**src/rtl/fse_lms_csr_bank_pkg.sv**
```systemverilog
// rtl/fse_lms_csr_bank_pkg.sv - register map, bit positions and reset values for the FSE-LMS CSR bank
package fse_lms_csr_pkg;

    localparam int unsigned ADDR_ID       = 32'h00;
    localparam int unsigned ADDR_CTRL     = 32'h01;
    localparam int unsigned ADDR_MU       = 32'h02;
    localparam int unsigned ADDR_LEAK     = 32'h03;
    localparam int unsigned ADDR_COEF_IDX = 32'h04;
    localparam int unsigned ADDR_COEF_LO  = 32'h05;
    localparam int unsigned ADDR_COEF_HI  = 32'h06;
    localparam int unsigned ADDR_STATUS   = 32'h07;
    localparam int unsigned ADDR_SCRATCH  = 32'h08;

    localparam int unsigned CTRL_RUN      = 0;
    localparam int unsigned CTRL_ADAPT_EN = 1;
    localparam int unsigned CTRL_FREEZE   = 2;
    localparam int unsigned CTRL_SOFT_RST = 7;

    localparam int unsigned STAT_BUSY     = 0;
    localparam int unsigned STAT_LOCK_ERR = 1;
    localparam int unsigned STAT_BAD_ADDR = 2;

    localparam int unsigned REG_BITS  = 8;
    localparam int unsigned COEF_BITS = 16;

    localparam logic [REG_BITS-1:0] MU_RST   = 8'h04;
    localparam logic [REG_BITS-1:0] LEAK_RST = 8'h00;

    typedef enum logic [3:0] {
        SEL_ID,
        SEL_CTRL,
        SEL_MU,
        SEL_LEAK,
        SEL_COEF_IDX,
        SEL_COEF_LO,
        SEL_COEF_HI,
        SEL_STATUS,
        SEL_SCRATCH,
        SEL_NONE
    } reg_sel_e;

    // Shared by the write and read paths so both agree on which addresses exist.
    function automatic reg_sel_e decode_addr(input int unsigned a);
        reg_sel_e s;
        case (a)
            ADDR_ID:       s = SEL_ID;
            ADDR_CTRL:     s = SEL_CTRL;
            ADDR_MU:       s = SEL_MU;
            ADDR_LEAK:     s = SEL_LEAK;
            ADDR_COEF_IDX: s = SEL_COEF_IDX;
            ADDR_COEF_LO:  s = SEL_COEF_LO;
            ADDR_COEF_HI:  s = SEL_COEF_HI;
            ADDR_STATUS:   s = SEL_STATUS;
            ADDR_SCRATCH:  s = SEL_SCRATCH;
            default:       s = SEL_NONE;
        endcase
        return s;
    endfunction

endpackage

```
**src/rtl/fse_lms_csr_bank_if.sv**
```systemverilog
// rtl/fse_lms_csr_bank_if.sv - register access bus between the SPI slave and the CSR bank
interface fse_lms_csr_bank_if #(
    parameter int ADDR_BITS = 7,
    parameter int DATA_BITS = 8
);
    logic                 wr_en;
    logic [ADDR_BITS-1:0] addr;
    logic [DATA_BITS-1:0] wr_data;
    logic [DATA_BITS-1:0] rd_data;

    modport master (output wr_en, output addr, output wr_data, input rd_data);
    modport slave  (input wr_en, input addr, input wr_data, output rd_data);
endinterface

```
**src/rtl/fse_lms_csr_bank_coef_store.sv**
```systemverilog
// rtl/fse_lms_csr_bank_coef_store.sv - NUM_TAPS x 16-bit coefficient flops with one write port
module fse_lms_coef_store
    import fse_lms_csr_pkg::*;
#(
    parameter int NUM_TAPS = 8,
    parameter int IDX_BITS = $clog2(NUM_TAPS)
) (
    input  logic                          sclk,
    input  logic                          rst_n,
    input  logic                          clr,
    input  logic                          we,
    input  logic [IDX_BITS-1:0]           idx,
    input  logic [COEF_BITS-1:0]          wdata,
    output logic [NUM_TAPS*COEF_BITS-1:0] coef_flat,
    output logic [COEF_BITS-1:0]          rd_coef
);

    logic [COEF_BITS-1:0] coef_q [NUM_TAPS];

    // Async reset, sync clear (soft reset) takes priority over a write.
    always_ff @(posedge sclk or negedge rst_n) begin
        if (!rst_n) begin
            for (int i = 0; i < NUM_TAPS; i++) coef_q[i] <= '0;
        end else if (clr) begin
            for (int i = 0; i < NUM_TAPS; i++) coef_q[i] <= '0;
        end else if (we) begin
            coef_q[idx] <= wdata;
        end
    end

    for (genvar g = 0; g < NUM_TAPS; g++) begin : g_flat
        assign coef_flat[g*COEF_BITS +: COEF_BITS] = coef_q[g];
    end

    assign rd_coef = coef_q[idx];

endmodule

```
**src/rtl/fse_lms_csr_bank.sv**
```systemverilog
// rtl/fse_lms_csr_bank.sv - FSE-LMS equaliser control/status register bank
module fse_lms_csr_bank
    import fse_lms_csr_pkg::*;
#(
    parameter int                 ADDR_BITS = 7,
    parameter int                 DATA_BITS = 8,
    parameter int                 NUM_TAPS  = 8,
    parameter logic [7:0]         ID_VALUE  = 8'hA5
) (
    input  logic                          sclk,
    input  logic                          rst_n,
    fse_lms_csr_bank_if.slave             bus,
    input  logic                          core_busy,
    output logic                          ctrl_run,
    output logic                          ctrl_adapt_en,
    output logic                          ctrl_freeze,
    output logic                          soft_rst_pulse,
    output logic [7:0]                    mu,
    output logic [7:0]                    leak,
    output logic [NUM_TAPS*COEF_BITS-1:0] coef_flat,
    output logic                          coef_update
);

    localparam int IDX_BITS = $clog2(NUM_TAPS);

    logic [ADDR_BITS-1:0] addr_l;
    logic [REG_BITS-1:0]  wr8;
    logic [REG_BITS-1:0]  rd8;
    reg_sel_e             sel;

    logic [2:0]           ctrl_q, ctrl_d;
    logic [REG_BITS-1:0]  mu_q, mu_d;
    logic [REG_BITS-1:0]  leak_q, leak_d;
    logic [IDX_BITS-1:0]  idx_q, idx_d;
    logic [REG_BITS-1:0]  lo_q, lo_d;
    logic [REG_BITS-1:0]  scratch_q, scratch_d;
    logic                 lock_err_q, lock_err_d;
    logic                 bad_addr_q, bad_addr_d;
    logic                 soft_rst_q, soft_rst_d;
    logic                 coef_upd_q, coef_upd_d;
    logic                 coef_we, coef_clr;
    logic [COEF_BITS-1:0] rd_coef;

    assign addr_l = bus.addr;
    assign wr8    = bus.wr_data[REG_BITS-1:0];
    assign sel    = decode_addr(32'(addr_l));

    // Write decode: next-state for every register plus the one-cycle pulses.
    always_comb begin
        ctrl_d     = ctrl_q;
        mu_d       = mu_q;
        leak_d     = leak_q;
        idx_d      = idx_q;
        lo_d       = lo_q;
        scratch_d  = scratch_q;
        lock_err_d = lock_err_q;
        bad_addr_d = bad_addr_q;
        soft_rst_d = 1'b0;
        coef_upd_d = 1'b0;
        coef_we    = 1'b0;
        coef_clr   = 1'b0;
        if (bus.wr_en) begin
            case (sel)
                SEL_CTRL: begin
                    if (wr8[CTRL_SOFT_RST]) begin
                        ctrl_d     = '0;
                        mu_d       = MU_RST;
                        leak_d     = LEAK_RST;
                        idx_d      = '0;
                        lo_d       = '0;
                        lock_err_d = 1'b0;
                        bad_addr_d = 1'b0;
                        coef_clr   = 1'b1;
                        soft_rst_d = 1'b1;
                    end else begin
                        ctrl_d = wr8[2:0];
                    end
                end
                SEL_MU: begin
                    if (ctrl_q[CTRL_RUN]) lock_err_d = 1'b1;
                    else                  mu_d       = wr8;
                end
                SEL_LEAK: begin
                    if (ctrl_q[CTRL_RUN]) lock_err_d = 1'b1;
                    else                  leak_d     = wr8;
                end
                SEL_COEF_IDX: idx_d = wr8[IDX_BITS-1:0];
                SEL_COEF_LO:  lo_d  = wr8;
                SEL_COEF_HI: begin
                    if (ctrl_q[CTRL_RUN]) begin
                        lock_err_d = 1'b1;
                    end else begin
                        coef_we    = 1'b1;
                        coef_upd_d = 1'b1;
                        idx_d      = idx_q + IDX_BITS'(1);
                    end
                end
                SEL_STATUS: begin
                    if (wr8[STAT_LOCK_ERR]) lock_err_d = 1'b0;
                    if (wr8[STAT_BAD_ADDR]) bad_addr_d = 1'b0;
                end
                SEL_SCRATCH: scratch_d  = wr8;
                SEL_ID:      ;
                default:     bad_addr_d = 1'b1;
            endcase
        end
    end

    // Register state; all config is held in the sclk domain.
    always_ff @(posedge sclk or negedge rst_n) begin
        if (!rst_n) begin
            ctrl_q     <= '0;
            mu_q       <= MU_RST;
            leak_q     <= LEAK_RST;
            idx_q      <= '0;
            lo_q       <= '0;
            scratch_q  <= '0;
            lock_err_q <= 1'b0;
            bad_addr_q <= 1'b0;
            soft_rst_q <= 1'b0;
            coef_upd_q <= 1'b0;
        end else begin
            ctrl_q     <= ctrl_d;
            mu_q       <= mu_d;
            leak_q     <= leak_d;
            idx_q      <= idx_d;
            lo_q       <= lo_d;
            scratch_q  <= scratch_d;
            lock_err_q <= lock_err_d;
            bad_addr_q <= bad_addr_d;
            soft_rst_q <= soft_rst_d;
            coef_upd_q <= coef_upd_d;
        end
    end

    fse_lms_coef_store #(
        .NUM_TAPS (NUM_TAPS),
        .IDX_BITS (IDX_BITS)
    ) u_coef_store (
        .sclk      (sclk),
        .rst_n     (rst_n),
        .clr       (coef_clr),
        .we        (coef_we),
        .idx       (idx_q),
        .wdata     ({wr8, lo_q}),
        .coef_flat (coef_flat),
        .rd_coef   (rd_coef)
    );

    // Read mux: purely combinational, no side effects on any access.
    always_comb begin
        rd8 = '0;
        case (sel)
            SEL_ID:       rd8 = ID_VALUE;
            SEL_CTRL:     rd8 = {5'b0, ctrl_q};
            SEL_MU:       rd8 = mu_q;
            SEL_LEAK:     rd8 = leak_q;
            SEL_COEF_IDX: rd8 = REG_BITS'(idx_q);
            SEL_COEF_LO:  rd8 = rd_coef[7:0];
            SEL_COEF_HI:  rd8 = rd_coef[15:8];
            SEL_STATUS:   rd8 = {5'b0, bad_addr_q, lock_err_q, core_busy};
            SEL_SCRATCH:  rd8 = scratch_q;
            default:      rd8 = '0;
        endcase
    end

    assign bus.rd_data    = DATA_BITS'(rd8);
    assign ctrl_run       = ctrl_q[CTRL_RUN];
    assign ctrl_adapt_en  = ctrl_q[CTRL_ADAPT_EN];
    assign ctrl_freeze    = ctrl_q[CTRL_FREEZE];
    assign soft_rst_pulse = soft_rst_q;
    assign coef_update    = coef_upd_q;
    assign mu             = mu_q;
    assign leak           = leak_q;

endmodule

```
**src/flat_wrapper.sv**
```systemverilog
// flat-port wrapper written by rule: the top's interface ports become plain ports
module fse_lms_csr_bank_flat import fse_lms_csr_pkg::*;
#(
    parameter int                 ADDR_BITS = 7,
    parameter int                 DATA_BITS = 8,
    parameter int                 NUM_TAPS  = 8,
    parameter logic [7:0]         ID_VALUE  = 8'hA5
)
  (sclk, rst_n, core_busy, ctrl_run, ctrl_adapt_en, ctrl_freeze, soft_rst_pulse, mu, leak, coef_flat, coef_update, bus_wr_en, bus_addr, bus_wr_data, bus_rd_data);
  fse_lms_csr_bank_if #(.ADDR_BITS(ADDR_BITS), .DATA_BITS(DATA_BITS)) bus_i ();
  input  logic sclk;
  input  logic rst_n;
  input  logic core_busy;
  output logic ctrl_run;
  output logic ctrl_adapt_en;
  output logic ctrl_freeze;
  output logic soft_rst_pulse;
  output logic [7:0] mu;
  output logic [7:0] leak;
  output logic [NUM_TAPS*COEF_BITS-1:0] coef_flat;
  output logic coef_update;
  input wire logic [$bits(bus_i.wr_en)-1:0] bus_wr_en;
  input wire logic [$bits(bus_i.addr)-1:0] bus_addr;
  input wire logic [$bits(bus_i.wr_data)-1:0] bus_wr_data;
  output wire logic [$bits(bus_i.rd_data)-1:0] bus_rd_data;
  assign bus_i.wr_en = bus_wr_en;
  assign bus_i.addr = bus_addr;
  assign bus_i.wr_data = bus_wr_data;
  assign bus_rd_data = bus_i.rd_data;
  fse_lms_csr_bank #(.ADDR_BITS(ADDR_BITS), .DATA_BITS(DATA_BITS), .NUM_TAPS(NUM_TAPS), .ID_VALUE(ID_VALUE)) u_core (.sclk(sclk), .rst_n(rst_n), .bus(bus_i), .core_busy(core_busy), .ctrl_run(ctrl_run), .ctrl_adapt_en(ctrl_adapt_en), .ctrl_freeze(ctrl_freeze), .soft_rst_pulse(soft_rst_pulse), .mu(mu), .leak(leak), .coef_flat(coef_flat), .coef_update(coef_update));
endmodule
```
**config.mk**
```make
export PLATFORM = asap7
export DESIGN_NAME = fse_lms_csr_bank_flat
export DESIGN_NICKNAME = d
export VERILOG_FILES = /design/src/rtl/fse_lms_csr_bank_pkg.sv /design/src/rtl/fse_lms_csr_bank_if.sv /design/src/rtl/fse_lms_csr_bank_coef_store.sv /design/src/rtl/fse_lms_csr_bank.sv /design/src/flat_wrapper.sv
export SDC_FILE = /design/constraint.sdc
export NUM_CORES = 1
export LEC_CHECK = 0
export BUFFER_PORTS_ARGS = -buffer_cell BUFx4_ASAP7_75t_R
export CORE_ASPECT_RATIO = 1.1
export CORE_MARGIN = 1
export CORE_UTILIZATION = 55
export CORNER = BC
export DETAILED_ROUTE_END_ITERATION = 8
export GPL_TIMING_DRIVEN = 0
export PLACE_DENSITY_LB_ADDON = 0.05
export SYNTH_ARGS = -nofsm -noshare
export SYNTH_HDL_FRONTEND = slang
export SYNTH_HIERARCHICAL = 1
export SYNTH_MINIMUM_KEEP_SIZE = 0
export SYNTH_SLANG_ARGS = --single-unit
```
**constraint.sdc**
```tcl
# times in ps, capacitances in fF
create_clock -name sclk -period 675 [get_ports sclk]
set_input_delay 33.75 -clock sclk [delete_from_list [all_inputs] [get_ports sclk]]
set_output_delay 33.75 -clock sclk [all_outputs]
set_load 1 [all_outputs]
```
### Word level (Yosys, flattened, before mapping)

Memory sizes are Yosys's and may differ from the RTL's.
Index checks and enable logic that the tools add are counted.

| word-level totals | value |
|---|---|
| flip-flop bits (word level) | 170 |
| ROM bits | 64 |
| output and inout bits | 157 |
| logic and storage cells | 90 |
| memories kept | 1 |

| operators by class | value |
|---|---|
| add/sub/neg operators | 1 |
| magnitude comparators | 2 |
| equality and inequality tests | 15 |
| mux-type cells | 32 |
| bitwise logic cells | 2 |
| reductions and logical operators | 19 |

Memories:

| name | words | width | rd ports | clocked after memory_dff | wr ports | RTL line | RTL |
|---|---|---|---|---|---|---|---|
| (name not given) | 16 | 4 | 1 | 0 | 0 | fse_lms_csr_bank_pkg.sv:45 | `case (a)` |

Operators with widths:

| cell | number |
|---|---|
| 128-bit two-way mux | 2 |
| 128-bit bitwise mux | 1 |
| 8-bit one-hot mux with 9 select lines | 1 |
| 16-bit binary-select mux with 3-bit select | 1 |
| 16-bit demux with 3-bit select | 1 |
| 16-bit two-way mux | 3 |
| 8-bit one-hot mux with 2 select lines | 3 |
| 8-bit two-way mux | 3 |
| 4-bit by 3-bit == test with 1-bit output (second input constant) | 4 |
| 4-bit AND reduction | 4 |
| 2-bit inequality test (second input constant) | 6 |
| 1-bit two-way mux | 10 |
| 3-bit two-way mux | 3 |
| 3-bit one-hot mux with 3 select lines | 1 |
| 4-bit by 2-bit == test with 1-bit output (second input constant) | 2 |
| 2-bit nonzero test | 4 |
| 7-bit OR reduction | 1 |
| 1-bit one-hot mux with 3 select lines | 2 |
| 3-bit nonzero test | 2 |
| 5-bit AND reduction | 1 |
| 4-bit by 1-bit == test with 1-bit output (second input constant) | 1 |
| 4-bit == test (second input constant) | 1 |
| 4-bit >= comparator (second input constant) | 1 |
| 4-bit zero test | 1 |
| 11 further kinds | 12 |

### Longest topological paths before layout

Gate-level depths: netlist of run 1.

| depth | value |
|---|---|
| depth after elaboration | 8 |
| depth in mapped cells | 10 |
| depth with buffers taken out | 8 |

### Modules after synthesis

Netlist of run 1, hierarchy kept.

Modules (own cells, without submodules):

| module | instances | cells an instance | area an instance (sq um) | seq. area each (sq um) |
|---|---|---|---|---|
| fse_lms_coef_store | 1 | 746 | 102.804 | 48.522 |
| fse_lms_csr_bank | 1 | 283 | 38.331 | 15.921 |

### Worst setup path before layout of run 1

No wires, ideal clock.

| timing | value |
|---|---|
| kind | register -> output |
| start point | register u_core.idx_q[1] |
| end point | output port bus_rd_data[1] |
| data arrival time | 247.1 ps |
| data required time | 641.2 ps |
| slack | 394.2 ps |
| stages on the path, launching flop included | 11 |
| buffers on the path | 2 |
| cell sequence | DFFASRHQNx1 -> INVx1 -> BUFx4f -> OR2x2 -> BUFx2 -> OAI22x1 -> OR3x1 -> OA21x2 -> AO33x2 -> AO221x1 -> AO221x1 |

| between the ends | value |
|---|---|
| longest elaborated chain between the ends | 5 |

RTL lines:

| item | RTL line | RTL |
|---|---|---|
| from (decl) | fse_lms_csr_bank.sv:34 | `logic [IDX_BITS-1:0] idx_q, idx_d;` |
| from (signal assigned) | fse_lms_csr_bank.sv:126 | `idx_q <= idx_d;` |
| 3-bit NOT with 4-bit output (implied by the code) | fse_lms_csr_bank_coef_store.sv:35 | `assign rd_coef = coef_q[idx];` |
| 16-bit binary-select mux with 3-bit select | fse_lms_csr_bank_coef_store.sv:35 |  |
| 16-bit two-way mux (implied by the code) (2 in a row) | fse_lms_csr_bank_coef_store.sv:35 |  |
| net u_core.rd_coef[9] | fse_lms_csr_bank.sv:42 | `logic [COEF_BITS-1:0] rd_coef;` |
| 8-bit one-hot mux with 9 select lines | fse_lms_csr_bank.sv:153 | `case (sel)` |
| to (decl) | flat_wrapper.sv:25 | `output wire logic [$bits(bus_i.rd_data)-1:0] bus_rd_data;` |

The timed path passes the listed nets, and every way through them passes these cells. The select of a mux whose other input is x is not followed.

### Worst setup path in the final report of run 1

| timing | value |
|---|---|
| start point | register u_core.idx_q[0] |
| end point | output port bus_rd_data[1] |

Same word-level chain as after synthesis.

==> results of run 1 <==
==> cells by family (layout without fill, tap and decap cells) <==
group | count (synthesis) | in the layout | share of synthesized area [%]
simple gates | 313 | 313 | 20.0
compound gates | 291 | 291 | 24.0
buf+inv | 253 | 469 | 10.2
flops | 170 | 170 | 45.7
other cells | 2 | 170 | 0.0620
==> cells in the final DEF, fill, tap and decap left out, types with 3 or more instances in the layout <==
master | Yosys | final
OAI22x1 | 19 | 19
NOR2x1 | 12 | 12
AO21x1 | 24 | 24
AND2x2 | 8 | 8
BUFx3 | 18 | 18
OR4x1 | 15 | 15
OR4x2 | 6 | 6
OA21x2 | 35 | 35
OR2x2 | 9 | 9
BUFx2 | 38 | 47
BUFx10 | 0 | 16
AND3x1 | 34 | 34
INVx1 | 179 | 179
DFFASRHQNx1 | 170 | 170
BUFx4f | 6 | 6
BUFx6f | 10 | 10
OA211x2 | 175 | 175
OR3x1 | 32 | 32
BUFx4 | 0 | 175
NAND2x1 | 188 | 188
AO221x1 | 4 | 4
OAI21x1 | 19 | 19
AO32x1 | 6 | 6
INVx5 | 0 | 6
TIEHIx1 | 2 | 170
BUFx12 | 0 | 3
==> worst max path at each step <==
stage | start | end | slack (ps) | cells after the start
final | u_core/idx_q[0] | bus_rd_data[1] | 275 | 11
after floorplan | u_core/idx_q[1] | bus_rd_data[1] | 394 | 10
after detailed placement | u_core/idx_q[0] | bus_rd_data[1] | 349 | 11
after global routing | u_core/idx_q[0] | bus_rd_data[1] | 264 | 10
after CTS | u_core/idx_q[0] | bus_rd_data[1] | 279 | 11
after global placement | u_core/idx_q[0] | bus_rd_data[1] | 350 | 11
==> layout make-up <==
class                           instances  area [um^2]  share of cell area, %
Timing Repair Buffer                  184         19.0                   10.7
Tie cell                              170         7.44                   4.21
Multi-Input combinational cell        604         62.2                   35.2
Buffer                                 72         6.50                   3.68
Clock inverter                          9         1.09                  0.619
Sequential cell                       170         64.4                   36.5
Tap cell                              122         3.56                   2.01
Inverter                              181         7.95                   4.50
Clock buffer                           23         4.49                   2.54
==> stage by stage <==
stage	power (mW)	instance area, um^2
final	1.16	177
after global routing	1.18	177
after CTS	1.15	175
after detailed placement	0.806	170
after global placement	0.804	170
after floorplan	0.676	148
==> worst min-delay path: stages <==
cell   delay [ps]
BUFx2          10
BUFx2          11
BUFx4          32
==> per-layer routing <==
| layer | vias to the layer above | GRT usage, % | share of wire, % |
|---|---|---|---|
| M1 | 4063 | - | - |
| M2 | 6531 | 34.9 | 31 |
| M3 | 1260 | 31.9 | 50 |
| M4 | 172 | 5.34 | 16 |
| M5 | 0 | 3.51 | 3.3 |
| M6 | 0 | 0 | 0 |
| M7 | - | 0 | 0 |
==> power breakdown <==
part           total, mW  switching [mW]  internal [mW]
clock              0.353           0.158          0.195
combinational      0.373           0.176          0.197
sequential         0.432          0.0419          0.390
==> repair_timing <==
item	in CTS	in global routing
hold buffers	1	7
hold endpoints to repair	1	38
gates resized for setup	0	0
==> registers in the layout (all words and copies together) (netlist names) <==
register and flops:
u_core/bad_addr_q 1, u_core/coef_update 1, u_core/ctrl_q 3, u_core/idx_q 3, u_core/leak 8, u_core/lo_q 8
u_core/lock_err_q 1, u_core/mu 8, u_core/scratch_q 8, u_core/soft_rst_pulse 1, u_core/u_coef_store/coef_flat 128
==> results.ini, run 1 <==
[grt]
overflow=0
grt_pass1_wl_mm=6.06
grtUsageTotal_pct=15.4
grt_pass1_vias=10300
grt_max_degree=171

[floorplanning]
die_w_um=17.3
num_io_pins=176
die_h_um=18.8
die_area_um2=325
core.rowCount=61
core_area_um2=251
start_util_pct=56.3

[sta]
rsz0062_at_grt=false
worst_pin_slew_ps=99.9
relSlewSlack_pct=68.8
max_freq_mhz=2500
fin_hold_ws_ps=3.45
fin_crit_sh_pct=59.3
fin_tns_setup_ps=0
setup_viol=0
report.final.slew_viol_count=0
clock-skew-final_ps=6.35
min_period_ps=400
worst_slack_ps=275
final_hold_viol_count=0

[yosys]
syn_inst=1029
mappedNetlistArea_um2=141
synth.avg_cell_area_um2=0.137
synthDistinctLibCells=36
synth.most_common_cell=NAND2x1
ys.flop_type=DFFASRHQNx1
synth_top_cells_by_count=188 x NAND2x1, 179 x INVx1, 175 x OA211x2
synthTopCellsByArea=DFFASRHQNx1 46%, OA211x2 14%, NAND2x1 12%
async_reset_ff_share_pct=100
ys_ff_latch=170
yosysTopAreaCellShare_pct=45.7
yosys.area.top_type=DFFASRHQNx1
ys_warn_count=34
seq_area_frac_synth_pct=45.7

[power]
p_leak_nw=116
vdd_drop_max_mv=2.75
power_density_mw_per_mm2=6560

[cts]
cts_tree=built
clk_pin_slew_worst_paths_ps=14
root_buffer=BUFx4
cts_sinks=170
cts_made_buffers=17
insertion_delay_ps=66
cts_setup_buffers=0
htreeDepth=4
clk_path_buf_depth=2

[setup_path]
crit_slowest_cell=DFFASRHQNx1
path_delay_family=compound AO/OA/AOI/OAI gates
crit_type=register to output pin
crit_path_start_kind=register
crit_chain=INVx1, BUFx6f, BUFx6f, NAND2x1, OA211x2, OR3x1, OA21x2, AO33x2, AO221x1, AO221x1, BUFx4
ff2ff_setup_slack_ps=444
critPathMaxFanout=10
critPathCaptureType=output pin
regToRegEndpoint=u_core/u_coef_store/coef_flat[94]
critical_path_arrival_ps=367
slowest_delay_ps=50
worstPathRequired_ps=641
cp_num_buf_inv=4
r2r_start=u_core/idx_q[0]
rr_worst_depth=6

[status]
status=finished clean

[layout]
antenna_cells=0
final_core_util_pct=70.4
fillCellCount=1406
fin_nets=1419
drive_gt1_share_pct=37.8
final_cell_count_no_fill=1535
syn2layout_area_growth_pct=25.1

[place]
gp_congestion=0.667
dp_cells=1493
portBuffers=174
pre_cts_slack_ps=349
dpl.hpwl_mm=3.04

[routing]
antenna_left=0
m3_length_mm=2.08
vias_per_cell=7.83
vias=12000
wire_per_inst_um=2.73
drt_iter0_markers=467
drcViolationCount=0
dr_wl_m4_um=666
wirelength_mm=4.20
wl_m2_mm=1.31
firstDrtPassIters=4

[hold_path]
hp-class=input port to async pin

[run]
cap_violations=0

No activity file was read; power rests on OpenSTA's default activity.
==> run 2: changes to the inputs <==
==> constraint.sdc (replaced) <==
# times in ps, capacitances in fF
create_clock -name sclk -period 390 [get_ports sclk]
set_input_delay 19.5 -clock sclk [delete_from_list [all_inputs] [get_ports sclk]]
set_output_delay 19.5 -clock sclk [all_outputs]
set_load 1 [all_outputs]
==> run 2 against run 1 <==
Against the previous run:
- cell count rose by 1.5%
- clock-buffer cell count did not move
- die area did not move
- sequential power rose by 73%
- total power rose by 74%
- design area rose by 0.97%
==> results.ini, run 2 (synthesized netlist as in run 1, its figures left out) <==
[grt]
grtUsageTotal_pct=15.6  ; +0.21 points
grt_pass1_vias=10300  ; +0.80%
overflow=0  ; unchanged
grt_max_degree=171  ; unchanged
grt_pass1_wl_mm=6.13  ; +1.1%

[status]
status=finished clean

[sta]
relSlewSlack_pct=45.5  ; -23 points
report.final.slew_viol_count=0  ; unchanged
fin_crit_sh_pct=95.9
rsz0062_at_grt=false
setup_viol=0  ; unchanged
worst_pin_slew_ps=174  ; +74.5 ps
worst_slack_ps=16.1  ; -259 ps
clock-skew-final_ps=6.87  ; +0.514 ps
max_freq_mhz=2670
min_period_ps=374
final_hold_viol_count=0  ; unchanged
fin_tns_setup_ps=0  ; unchanged

[power]
power_density_mw_per_mm2=11300  ; +72%
p_leak_nw=117  ; +0.97%
vdd_drop_max_mv=4.78  ; +74%
power_mw=2.01  ; +74%

[layout]
final_cell_area_um2=178  ; +0.97%
syn2layout_area_growth_pct=26.3
antenna_cells=0  ; unchanged
largest_reg_flops=128  ; unchanged
drive_gt1_share_pct=38.9  ; +1.1 points
final_common_cell=NAND2x1
fin_nets=1442  ; +1.6%
most-common-layout-cells=188 x NAND2x1, 178 x INVx1, 175 x BUFx4, 175 x OA211x2

[routing]
dr_wl_m4_um=675  ; +1.4%
drcViolationCount=0  ; unchanged
m3_length_mm=2.14  ; +2.8%
wirelength_mm=4.30  ; +2.5%
wl_m2_mm=1.33  ; +1.7%
wire_per_inst_um=2.76  ; +0.94%
drt_iter0_markers=482  ; +3.2%
vias=12300  ; +2.3%
antenna_left=0  ; unchanged
vias_per_cell=7.89  ; +0.76%
firstDrtPassIters=6  ; +2

[place]
gp_congestion=0.667  ; unchanged
portBuffers=174  ; unchanged
pre_cts_slack_ps=78.6  ; -271 ps
dpl.hpwl_mm=3.04  ; unchanged
placed_area_um2=170  ; unchanged

[cts]
root_buffer=BUFx4
cts_tree=built
clk_pin_slew_worst_paths_ps=14  ; about the same
insertion_delay_ps=67  ; about the same
htreeDepth=4  ; unchanged
cts_made_buffers=17  ; unchanged
clk_path_buf_depth=2  ; unchanged
cts_sinks=170  ; unchanged

[floorplanning]
core_area_um2=251  ; unchanged
die_h_um=18.8  ; unchanged
die_w_um=17.3  ; unchanged
num_io_pins=176  ; unchanged
die_area_um2=325  ; unchanged
start_util_pct=56.3  ; unchanged
core.rowCount=61  ; unchanged

[setup_path]
crit_type=register to output pin
critical_path_arrival_ps=354  ; -12 ps
crit_path_start_kind=register
critPathMaxFanout=10  ; unchanged
worstPathRequired_ps=371  ; -271 ps
critPathCaptureType=output pin

[run]
cap_violations=0  ; unchanged

[hold_path]
hp-class=input port to register

-- run 2: routing by layer --
metal | track usage, % | part of all wire (%) | vias to the layer above
M1 | - | - | 4109
M3 | 32.4 | 50 | 1324
M6 | 0 | 0.070 | 0
M4 | 5.37 | 16 | 169
M7 | 0 | 0 | -
M5 | 3.67 | 3.5 | 2
M2 | 35.1 | 31 | 6695
-- run 2: area by class of cell --
cell class,count,area [um^2]
fill,1402,72.5
sequential,170,64.4
multi-input combinational,604,62.2
timing repair buffer,207,20.7
inverter,181,7.96
tie,170,7.44
buffer,72,6.50
clock buffer,23,4.49
tap,122,3.56
clock inverter,9,1.09
-- run 2: metrics by stage --
stage / utilization [%] / hold WS, ps / cells
global placement: 67.7 / 38.2 / 1493
finish: 71.1 / 2.25 / 1558
CTS: 70.4 / 0.839 / 1541
global route: 71.1 / 0.249 / 1558
floorplan: - / -6.29 / 1197
detailed placement: 67.7 / 39.0 / 1493
-- run 2: where the power goes --
group | internal (mW) | switching, mW | total (mW)
registers | 0.676 | 0.0722 | 0.748
logic | 0.345 | 0.308 | 0.653
clock network | 0.338 | 0.274 | 0.611
total | 1.36 | 0.654 | 2.01
-- run 2: critical path, cell delays in order, from the launching register on --
cell,delay [ps]
DFFASRHQNx1,53
INVx2,25
BUFx6f,22
BUFx6f,19
NAND2x1,7
OA211x2,25
OR3x1,25
OA21x2,16
AO33x2,27
AO221x1,23
AO221x1,22
BUFx4,19
-- run 2: what timing repair did --
item | 4_1_cts | 5_1_grt
gates resized for setup | 0 | 1
endpoints found under the hold margin | 88 | 63
endpoints found under the setup margin | 0 | 2
setup buffers | 0 | 1
hold buffers | 16 | 14
-- run 2: path summary, 6_finish.rpt --
check / from / end / slack, ps / depth (start not counted)
worst max-delay path: u_core/idx_q[0] / bus_rd_data[1] / 16 / 11
worst min-delay path: bus_wr_data[5] / u_core/u_coef_store/coef_flat[13] / 2 / 3
worst max register to register: u_core/ctrl_q[0] / u_core/u_coef_store/coef_flat[0] / 165 / 6
worst min register to register: u_core/mu[1] / u_core/mu[1] / 39 / 1
max in group asynchronous: rst_n / u_core/mu[3] / 304 / 5
min in group asynchronous: rst_n / u_core/mu[6] / 9 / 5
==> run 3: changes to the inputs <==
--- a/config.mk
+++ b/config.mk
@@ -13,6 +13,7 @@
 export DETAILED_ROUTE_END_ITERATION = 8
 export GPL_TIMING_DRIVEN = 0
 export PLACE_DENSITY_LB_ADDON = 0.05
+export RECOVER_POWER = 50
 export SYNTH_ARGS = -nofsm -noshare
 export SYNTH_HDL_FRONTEND = slang
 export SYNTH_HIERARCHICAL = 1
==> run 3 against run 2 <==
Against the previous run:
- register-to-register slack barely moved
- sequential share of layout area rose by 0.16 points
- non-clock buffer count did not move
- largest power group unchanged
- setup slack improved by 1.4 ps
- combinational power barely moved
- critical path type unchanged
- worst hold slack improved by 0.084 ps
- core utilization fell by 0.31 points
- design area fell by 0.43%
- first-iteration DRC count fell by 6.6%
==> results.ini, run 3 (synthesized netlist as in run 1, its figures left out) <==
[place]
dpl.hpwl_mm=3.04  ; unchanged
gp_congestion=0.667  ; unchanged
portBuffers=174  ; unchanged

[sta]
report.final.slew_viol_count=0  ; unchanged
max_freq_mhz=2680  ; +0.37%
worst_pin_slew_ps=215  ; +40.7 ps
final_hold_viol_count=0  ; unchanged
fin_tns_setup_ps=0  ; unchanged
fin_crit_sh_pct=95.5  ; -0.35 points
clock-skew-final_ps=6.65  ; -0.217 ps
min_period_ps=373  ; -1.37 ps
fin_hold_ws_ps=2.33  ; +0.0835 ps
rsz0062_at_grt=false
relSlewSlack_pct=32.8  ; -13 points
setup_viol=0  ; unchanged

[hold_path]
hold_path_depth=3  ; unchanged
min_to=u_core/u_coef_store/coef_flat[13]
worstHoldStart=bus_wr_data[5]
hp-class=input port to register

[floorplanning]
start_util_pct=56.3  ; unchanged
num_io_pins=176  ; unchanged
die_w_um=17.3  ; unchanged
die_area_um2=325  ; unchanged
die_h_um=18.8  ; unchanged
core_area_um2=251  ; unchanged
core.rowCount=61  ; unchanged

[setup_path]
rr_worst_depth=6  ; unchanged
crit_path_start_kind=register
critical_path_arrival_ps=353  ; about the same
critPathMaxFanout=10  ; unchanged
r2r_start=u_core/ctrl_q[0]
regToRegEndpoint=u_core/u_coef_store/coef_flat[0]
critPathCaptureType=output pin
crit_type=register to output pin
worstPathRequired_ps=371  ; about the same
ff2ff_setup_slack_ps=166  ; about the same
critPathLaunch=u_core/idx_q[0]

[power]
vdd_drop_max_mv=4.77  ; about the same
p_leak_nw=116  ; -1.0%
power_density_mw_per_mm2=11300  ; +0.34%

[layout]
fillCellCount=1413  ; +0.78%
antenna_cells=0  ; unchanged
most-common-layout-cells=188 x NAND2x1, 178 x INVx1, 175 x OA211x2, 174 x BUFx4
final_common_cell=NAND2x1
fin_nets=1442  ; unchanged
final_core_util_pct=70.8  ; -0.31 points
largest_reg_flops=128  ; unchanged
regArea_um2=64.4  ; unchanged
drive_gt1_share_pct=38.8  ; -0.070 points
multi_input_comb_area_um2=62.1  ; about the same
syn2layout_area_growth_pct=25.8

[routing]
m3_length_mm=2.15  ; +0.47%
wl_m2_mm=1.33  ; +0.15%
antenna_left=0  ; unchanged
firstDrtPassIters=4  ; -2
wire_per_inst_um=2.76  ; about the same
wirelength_mm=4.30  ; about the same
vias_per_cell=7.80  ; -1.2%
drcViolationCount=0  ; unchanged
drt_iter0_markers=450  ; -6.6%
dr.max_layer_used=M5
dr_wl_m4_um=674  ; -0.15%
vias=12200  ; -1.2%

[grt]
grt_pass1_wl_mm=6.13  ; unchanged
grt_max_degree=171  ; unchanged
overflow=0  ; unchanged
grtUsageTotal_pct=15.6  ; unchanged
grt_pass1_vias=10300  ; unchanged

[cts]
cts_sinks=170  ; unchanged
root_buffer=BUFx4
clk_path_buf_depth=2  ; unchanged
clk_pin_slew_worst_paths_ps=14  ; about the same
htreeDepth=4  ; unchanged
insertion_delay_ps=67  ; about the same
cts_made_buffers=17  ; unchanged
cts_tree=built

[run]
cap_violations=0  ; unchanged

[status]
status=finished clean

==> run 3: cell types whose count changed in the layout (fill, tap and decap cells not counted) <==
cell / change
BUFx2: +7
BUFx6f: -3
BUFx16f: -2
BUFx3: -1
BUFx4: -1
OR4x1: +1
OR4x2: -1
==> run 3: worst max-delay path by stage <==
stage	to	slack [ps]	cells after the start
floorplan	bus_rd_data[1]	123	10
global placement	bus_rd_data[1]	79	11
detailed placement	bus_rd_data[1]	79	11
CTS	bus_rd_data[1]	9	11
global route	bus_rd_data[1]	8	11
finish	bus_rd_data[1]	17	11
==> run 3: final cells by class <==
type	instances	share of cell area [%]
multi-input combinational	604	35.0
buffer	72	3.53
clock buffer	23	2.53
timing repair buffer	207	11.3
clock inverter	9	0.616
inverter	181	4.48
tap	122	2.00
sequential	170	36.3
tie	170	4.19
==> run 3: through the flow <==
step                      cell area, um^2  instances  worst slack, ps  power (mW)
final                                 178       1558             17.5        2.01
after global routing                  178       1558             8.06        2.05
after CTS                             177       1541             8.57        1.99
after detailed placement              170       1493             78.6        1.39
after global placement                170       1493             79.3        1.39
after floorplan                       148       1197              123        1.17
==> run 3: per-layer routing <==
layer	vias up	GRT usage, %
M1	4109	-
M2	6608	35.1
M3	1285	32.4
M4	153	5.37
M5	0	3.67
M6	0	0
M7	-	0
==> run 3: power by group <==
part / internal (mW) / total (mW) / switching [mW]
Sequential: 0.677 / 0.749 / 0.0723
Combinational: 0.343 / 0.650 / 0.307
Clock: 0.338 / 0.611 / 0.274
==> run 3: critical path, cell delays in order, from the launching register on <==
cell         delay [ps]
DFFASRHQNx1          53
INVx2                25
BUFx6f               22
BUFx6f               19
NAND2x1               6
OA211x2              25
OR3x1                24
OA21x2               16
AO33x2               27
AO221x1              23
AO221x1              22
BUFx4                19
==> run 3: repair_timing <==
item / CTS / global route
gates resized for setup: 0 / 1
setup buffers: 0 / 1
endpoints found under the setup margin: 0 / 2
hold endpoints to repair: 88 / 63
hold buffers: 16 / 14
